### config.mk
export PLATFORM = asap7
export DESIGN_NAME = hazard_ctrl
export DESIGN_NICKNAME = d
export VERILOG_FILES = /design/src/rtl/hazard_ctrl.sv
export SDC_FILE = /design/constraint.sdc
export NUM_CORES = 1
export LEC_CHECK = 0
export ABC_CLOCK_PERIOD_IN_PS = 196
export BUFFER_PORTS_ARGS = -buffer_cell BUFx2_ASAP7_75t_R
export CORE_AREA = 1.2 1.2 5.3 5.5
export CORNER = BC
export DETAILED_ROUTE_END_ITERATION = 10
export DIE_AREA = 0 0 6.5 6.7
export PLACE_DENSITY = 0.78
export SETUP_SLACK_MARGIN = 40.0
export SYNTH_ARGS = -nofsm -noshare
export SYNTH_HDL_FRONTEND = slang
export SYNTH_SLANG_ARGS = --single-unit
export TNS_END_PERCENT = 5
### constraint.sdc
# times in ps, capacitances in fF
create_clock -name vclk -period 196
set_clock_uncertainty 20 [all_clocks]
set_input_delay 29.4 -clock vclk [all_inputs]
set_output_delay 29.4 -clock vclk [all_outputs]
set_load 0.5 [all_outputs]
### src/rtl/hazard_ctrl.sv
`default_nettype none
// ============================================================================
// Module      : hazard_ctrl
// Description : Load-use hazard detection with a LOAD_LAT-deep load window and
//               branch-flush priority. HAZARD_CTRL_PERF_CNT_EN adds a
//               saturating stall-cycle counter on stall_cnt.
// Revision    : 1.0 - initial release
// ============================================================================
module hazard_ctrl #(
    parameter int REG_W    = 5,
    parameter int LOAD_LAT = 1,
    parameter int ZERO_REG = 31
) (
    input  logic             clk,
    input  logic             reset,
    input  logic [REG_W-1:0] ID_rs1,
    input  logic [REG_W-1:0] ID_rs2,
    input  logic             ID_use_rs1,
    input  logic             ID_use_rs2,
    input  logic [REG_W-1:0] EX_rd,
    input  logic             EX_memRead,
    input  logic             MEM_branch_taken,
    output logic             stall,
    output logic             pc_we,
    output logic             ifid_we,
    output logic             idex_bubble,
    output logic             ifid_flush,
    output logic [31:0]      stall_cnt
);

    localparam logic [REG_W-1:0] c_ZERO_RD = REG_W'(ZERO_REG);

    logic [LOAD_LAT-1:0] w_slot_vld;
    logic [REG_W-1:0]    w_slot_rd [LOAD_LAT];
    logic                w_hit;
    logic                w_stall;

    assign w_slot_vld[0] = EX_memRead;
    assign w_slot_rd[0]  = EX_rd;

    // Shadow slots track loads that already left EX; they shift every cycle
    // because a stall only holds IF/ID while EX receives a bubble.
    generate
        if (LOAD_LAT > 1) begin : g_shadow
            logic [LOAD_LAT-1:1] r_vld;
            logic [REG_W-1:0]    r_rd [1:LOAD_LAT-1];

            always_ff @(posedge clk) begin
                if (reset) begin
                    r_vld <= '0;
                end else begin
                    r_vld[1] <= EX_memRead;
                    for (int k = 2; k < LOAD_LAT; k++) begin
                        r_vld[k] <= r_vld[k-1];
                    end
                end
            end

            always_ff @(posedge clk) begin
                r_rd[1] <= EX_rd;
                for (int k = 2; k < LOAD_LAT; k++) begin
                    r_rd[k] <= r_rd[k-1];
                end
            end

            for (genvar k = 1; k < LOAD_LAT; k++) begin : g_tap
                assign w_slot_vld[k] = r_vld[k];
                assign w_slot_rd[k]  = r_rd[k];
            end
        end
    endgenerate

    always_comb begin
        w_hit = 1'b0;
        for (int k = 0; k < LOAD_LAT; k++) begin
            if (w_slot_vld[k] && (w_slot_rd[k] != c_ZERO_RD) &&
                ((ID_use_rs1 && (w_slot_rd[k] == ID_rs1)) ||
                 (ID_use_rs2 && (w_slot_rd[k] == ID_rs2)))) begin
                w_hit = 1'b1;
            end
        end
    end

    // A taken branch squashes the dependent instruction, so flush wins.
    assign w_stall     = w_hit && !MEM_branch_taken;
    assign stall       = w_stall;
    assign pc_we       = !w_stall;
    assign ifid_we     = !w_stall;
    assign idex_bubble = w_stall || MEM_branch_taken;
    assign ifid_flush  = MEM_branch_taken;

`ifdef HAZARD_CTRL_PERF_CNT_EN
    logic [31:0] r_stall_cnt;

    always_ff @(posedge clk) begin
        if (reset) begin
            r_stall_cnt <= '0;
        end else if (w_stall && (r_stall_cnt != 32'hFFFF_FFFF)) begin
            r_stall_cnt <= r_stall_cnt + 32'd1;
        end
    end

    assign stall_cnt = r_stall_cnt;
`else
    assign stall_cnt = '0;

    generate
        if (LOAD_LAT == 1) begin : g_unused
            logic w_unused;
            assign w_unused = clk ^ reset;
        end
    endgenerate
`endif

endmodule
`default_nettype wire

== Word level (Yosys, flattened, before mapping) ==
Cells that the tools add are included.
Cells by class
  muxes and demuxes: 1
  eq/ne operators: 3
  reduce and logical (&&, ||, !) cells: 9
Operator list (number)
  == test 5 bit: 2
  logical AND 1 bit: 5
  inequality test 5 bit (second input constant): 1
  zero test 1 bit: 2
  logical OR 1 bit: 2
  2-to-1 mux 1 bit: 1
Word-level totals
  bits of input ports: 21
  flip-flop bits (word level): 0
  output and inout port bits: 37

== Longest topological paths before layout ==
Gate-level depths: netlist of the first run.
  depth after elaboration: 7
  gate-level depth with buffers: 5

== Worst setup path before layout of the first run ==
No wires, ideal clock.
  kind: input-to-output
  start: input port ID_rs1[1]
  end: output port pc_we
  path slack: 32.9 ps
  data arrival time: 113.7 ps
  path buffers: 1
  required time: 146.6 ps
  cell stages on the path: 5
  cell sequence: XNOR2x2 -> AND2x2 -> AO22x2 -> NAND3x1 -> BUFx2
Between the ends
  cells in the longest elaborated chain, start to end: 7
RTL lines
  from (decl): RTL line 16  | input logic [REG_W-1:0] ID_rs1,
  == test 5 bit: RTL line 77  | ((ID_use_rs1 && (w_slot_rd[k] == ID_rs1)) ||
  logical AND 1 bit: RTL line 77
  logical OR 1 bit: RTL line 77
  logical AND 1 bit: RTL line 76  | if (w_slot_vld[k] && (w_slot_rd[k] != c_ZERO_RD) &&
  2-to-1 mux 1 bit: RTL line 76
  logical AND 1 bit: RTL line 85  | assign w_stall = w_hit && !MEM_branch_taken;
  zero test 1 bit
  to (decl): RTL line 24  | output logic pc_we,
Every way passes these cells.

== Worst setup path in the final report of the first run ==
  start: input port EX_rd[2]
  end: output port stall
Between the ends
  cells in the longest elaborated chain, start to end: 6
  elaborated cells on any way between the ends: 10
  classes of those cells: eq/ne (3); mux (1); reduce/logical (6)
RTL lines
  from (decl): RTL line 20  | input logic [REG_W-1:0] EX_rd,
  == test 5 bit, on equally long branches: RTL line 77, 78
  logical AND 1 bit, on equally long branches: RTL line 77, 78
  logical OR 1 bit: RTL line 77
  logical AND 1 bit *: RTL line 76
  2-to-1 mux 1 bit *: RTL line 76
  logical AND 1 bit *: RTL line 85
  to (decl): RTL line 23  | output logic stall,
Mark *: on every way between the ends. The rest lies on a longest branch, timed or not.

==> impl_metrics.toml, run 1 <==
[grt]
grtUsagem2 = 0.0536
overflow = 0
grt.total_usage = 0.0340
grt_start_max_net_pins = 4
grt_pass1_wl_um = 193
busiest_layer = "M2"
grt_use_m4 = 0.0281
grt_util_m3 = 0.0526
grt_pass1_vias = 471

[worst_setup_path]
worstSetupPathDepth = 6
crit_buf_inv = 2
worstPathCellList = "BUFx12f, XNOR2x2, AND4x1, AO22x2, AND3x2, BUFx3"
cp.arrival_ps = 134
crit_path_max_incr_delay_ps = 22
end_kind = "output pin"
cp_max_fo = 3
setup.worst_path.class = "primary input to output pin"
crit_slowest_cell = "AND4x1"
cp-start-kind = "primary input"
required_ps = 147
cp_top_family = "simple AND/OR/NAND/NOR gates"

[power]
ir_drop_v = 0.000747
netSwitchingFraction = 0.352
clkPwrFrac = 0
pwr-share-seq = 0
leakage_nw = 4.15
internal_power_w = 0.0000238
p_per_area_nw_per_um2 = 5000
power.switching_w = 0.0000129
combPwrFrac = 1.000

[routing]
first_pass_iters = 1
route.m4.wl_um = 28
totalWireLength_um = 133
via_per_inst = 3.94
vias = 425
drc = 0
route.m3.wl_um = 39
drt-initial-drc-count = 0
postRouteAntennaNets = 0
m2_length_um = 36
post_drt_wl_per_cell_um = 1.23

[layout]
design_area_um2 = 7.35
num_antenna_cells = 0
seq_cell_count = 0
drive_gt1_frac = 0.449
final_nets = 101
clockBufferCount = 0
layout-area-overhead-vs-synth_pct = 37.7
ff_latch_area_um2 = 0

[placement]
dpl_cell_area_um2 = 6.84
port_buffers = 24
gp_congestion = 0.472

[floorplan]
pin_count = 58
core_area_um2 = 16.4
rows = 15
initial_core_util = 0.325
die_h_um = 6.70
dieWidth_um = 6.50
die-area_um2 = 43.6

[run_status]
status = "complete, no violations"

[sta]
worst-slew-pin-transition_ps = 20.0
drv_slew = 0
slew_headroom = 0.937
finalCritPeriodShare = 0.935
fin_tns_setup_ps = 0
finalHoldViolations = 0
max_freq_mhz = 5460
setup_viol = 0
grt_setup_unrepaired = "true"
period_minus_slack_ps = 183

[yosys]
synth_area_um2 = 5.34
ys_seq_area_frac = 0
avgSynthCellArea_um2 = 0.0936
ys_types = 13
ys_warn_count = 1
synthCells = 57

[worst_hold_path]
hold_class = "primary input to output pin"
whs_path_depth = 2

[clock_tree]
holdBufCountCts = 0

[run]
maxCapViolations = 0
-- layout by cell type (no fill, tap or decap) --
| cell type | count |
|---|---|
| NAND3x1 | 1 |
| BUFx2 | 15 |
| AO22x2 | 1 |
| AND5x1 | 1 |
| INVx1 | 2 |
| AND4x1 | 2 |
| BUFx6f | 2 |
| TIELOx1 | 32 |
| AND2x2 | 2 |
| BUFx3 | 3 |
| NOR2x1 | 1 |
| BUFx12f | 1 |
| BUFx4f | 3 |
| XNOR2x1 | 3 |
| AND3x2 | 1 |
| XNOR2x2 | 7 |
| AO21x1 | 1 |
-- routing by layer --
layer | share of wire | up-vias
M4 | 0.21 | 24
M3 | 0.29 | 60
M7 | 0 | -
M6 | 0 | 0
M2 | 0.27 | 188
M1 | - | 153
M5 | 0.22 | 0
-- synthesized netlist by cell type, drive strengths merged --
| library cell | count | share of area |
|---|---|---|
| TIELO | 1 | 0.0082 |
| NOR2 | 1 | 0.016 |
| AND2 | 2 | 0.033 |
| AO22 | 1 | 0.027 |
| AND3 | 1 | 0.019 |
| NAND3 | 1 | 0.030 |
| AO21 | 1 | 0.016 |
| BUF | 34 | 0.46 |
| INV | 2 | 0.016 |
| XNOR2 | 10 | 0.31 |
| AND4 | 2 | 0.038 |
| AND5 | 1 | 0.022 |
-- per-stage QoR --
stage	cells	hold WS (ps)	power (W)	util	setup slack, ps
after global placement	108	63.2	0.0000319	0.417	7.62
after floorplan	88	46.5	0.0000329	-	36.5
final	108	63.3	0.0000368	0.448	12.7
after detailed placement	108	63.7	0.0000323	0.417	6.80
after CTS	108	63.8	0.0000362	0.448	12.9
after global routing	108	64.4	0.0000392	0.448	9.50
-- power by group through the flow --
stage          sequential [W]  combinational, W  clock, W
6_report                    0         0.0000368         0
5_1_grt                     0         0.0000392         0
4_1_cts                     0         0.0000362         0
3_5_place_dp                0         0.0000323         0
3_3_place_gp                0         0.0000319         0
2_1_floorplan               0         0.0000329         0
-- cell families (layout without fill, tap and decap cells) --
kind of cell	after synthesis	in the layout	share of synthesized area
buffers and inverters	36	26	0.481
xor gates and xnor gates	10	10	0.309
and+or+nand+nor	8	8	0.158
AOI/OAI and AO/OA	2	2	0.0437
other	1	32	0.00820
-- final timing paths --
path,startpoint,endpoint
max,EX_rd[2],stall
min,MEM_branch_taken,ifid_flush
-- timing repair --
action                                 CTS  global route
gates resized for setup                 19             0
setup endpoints to repair                4             4
setup buffers                            0             0
pin swaps                                9             0
endpoints found under the hold margin    0             0
-- final cells by class --
class	instances	area [µm²]
Multi-Input combinational cell	20	2.73
Inverter	2	0.0875
Timing Repair Buffer	24	2.26
Fill cell	100	9.05
Tie cell	32	1.40
Tap cell	30	0.875
Power figures use the tool's default switching activity.
==> run 2, diff against run 1 <==
==> constraint.sdc (replaced) <==
# times in ps, capacitances in fF
create_clock -name vclk -period 196
set_clock_uncertainty 20 [all_clocks]
set_input_delay 29.4 -clock vclk [all_inputs]
set_output_delay 29.4 -clock vclk [all_outputs]
set_load 1 [all_outputs]
==> impl_metrics.toml, run 2 (synthesis gave the netlist of run 1 again) <==
[worst_setup_path]
crit_path_max_incr_delay_ps = 22
cpMostUsedCell = "BUFx3"
crit_slowest_cell = "AND4x1"
worstPathCellList = "BUFx3, XNOR2x2, AND4x1, AO22x2, AND3x2, BUFx3"
cp-start-kind = "primary input"
setup.worst_path.class = "primary input to output pin"
cp_max_fo = 3
cp.arrival_ps = 134
cp_top_family = "simple AND/OR/NAND/NOR gates"
required_ps = 147
crit_buf_inv = 2
end_kind = "output pin"

[run]
maxCapViolations = 0

[routing]
post_drt_wl_per_cell_um = 1.21
first_pass_iters = 2
drt-initial-drc-count = 3
postRouteAntennaNets = 0
via_per_inst = 3.68
vias = 397
drc = 0
totalWireLength_um = 131

[placement]
pre_cts_ws_ps = 6.08
port_buffers = 24
gp_congestion = 0.484
numPlacedInstances = 108
hpwl_um = 132

[sta]
drv_slew = 0
max_freq_mhz = 5460
finalCritPeriodShare = 0.934
fin_tns_setup_ps = 0
slew_headroom = 0.938
grt_setup_unrepaired = "true"
setup_ws_ps = 12.9
setup_viol = 0
finalHoldViolations = 0
worst-slew-pin-transition_ps = 19.7
period_minus_slack_ps = 183

[grt]
grt_util_m3 = 0.0534
busiest_layer = "M3"
grt_start_max_net_pins = 4
grt_pass1_wl_um = 196
grt_pass1_vias = 451
overflow = 0
grtUsagem2 = 0.0520
grt_use_m4 = 0.0301
grt.total_usage = 0.0343

[run_status]
status = "complete, no violations"

[layout]
final_nets = 101
ff_latch_area_um2 = 0
layout_common_cells = "32 x TIELOx1, 15 x BUFx2, 7 x XNOR2x2"
final_core_util = 0.448
seq_cell_count = 0
layout_commonest_cell = "TIELOx1"
drive_gt1_frac = 0.449
layout-area-overhead-vs-synth_pct = 37.7
fin_cells = 108
num_antenna_cells = 0
clockBufferCount = 0

[power]
ir_drop_v = 0.000824
p_per_area_nw_per_um2 = 5360
leakage_nw = 4.17

[worst_hold_path]
hold_path_end = "ifid_flush"
hold_start = "MEM_branch_taken"
whs_path_depth = 2
hold_class = "primary input to output pin"

[floorplan]
core_area_um2 = 16.4
pin_count = 58
die-area_um2 = 43.6
die_h_um = 6.70
dieWidth_um = 6.50
rows = 15
initial_core_util = 0.325

[clock_tree]
holdBufCountCts = 0
postCtsSetupBuffers = 0
[run 2: how the worst max path moves through the flow]
stage	from	to	slack [ps]	cells past startpoint
6_report	ID_rs2[1]	stall	13	6
5_1_grt	EX_rd[3]	stall	10	6
4_1_cts	EX_rd[2]	stall	12	6
3_5_place_dp	EX_rd[4]	stall	6	6
3_3_place_gp	EX_rd[4]	stall	7	6
2_1_floorplan	ID_rs1[1]	pc_we	34	5
[run 2: stage by stage]
step,hold slack (ps),total power (W),instance area [µm²]
2_1_floorplan,48.0,0.0000357,6.71
3_3_place_gp,63.9,0.0000345,6.84
3_5_place_dp,64.5,0.0000350,6.84
4_1_cts,64.5,0.0000385,7.30
5_1_grt,65.1,0.0000419,7.35
6_report,64.3,0.0000394,7.35
[run 2: layout make-up]
cell class	count	area [µm²]
inverters	2	0.0875
multi-input cells	20	2.73
tie cells	32	1.40
repair buffers	24	2.26
well taps	30	0.875
fillers	93	9.05
[run 2: power breakdown]
part	internal [W]	switching (W)	total, W
logic	0.0000240	0.0000154	0.0000394
registers	0	0	0
clock network	0	0	0
total	0.0000240	0.0000154	0.0000394
[run 2: what timing repair did]
item,4_1_cts,5_1_grt
setup endpoints to repair,4,4
resized for setup,17,2
pin swaps,7,3
[run 2: layer usage]
layer  share of wire  wire (µm)  up-vias
M3              0.28         37       60
M7                 0          0        -
M2              0.27         36      160
M4              0.21         28       26
M5              0.21         28        0
M6                 0          0        0
M1                 -          -      151
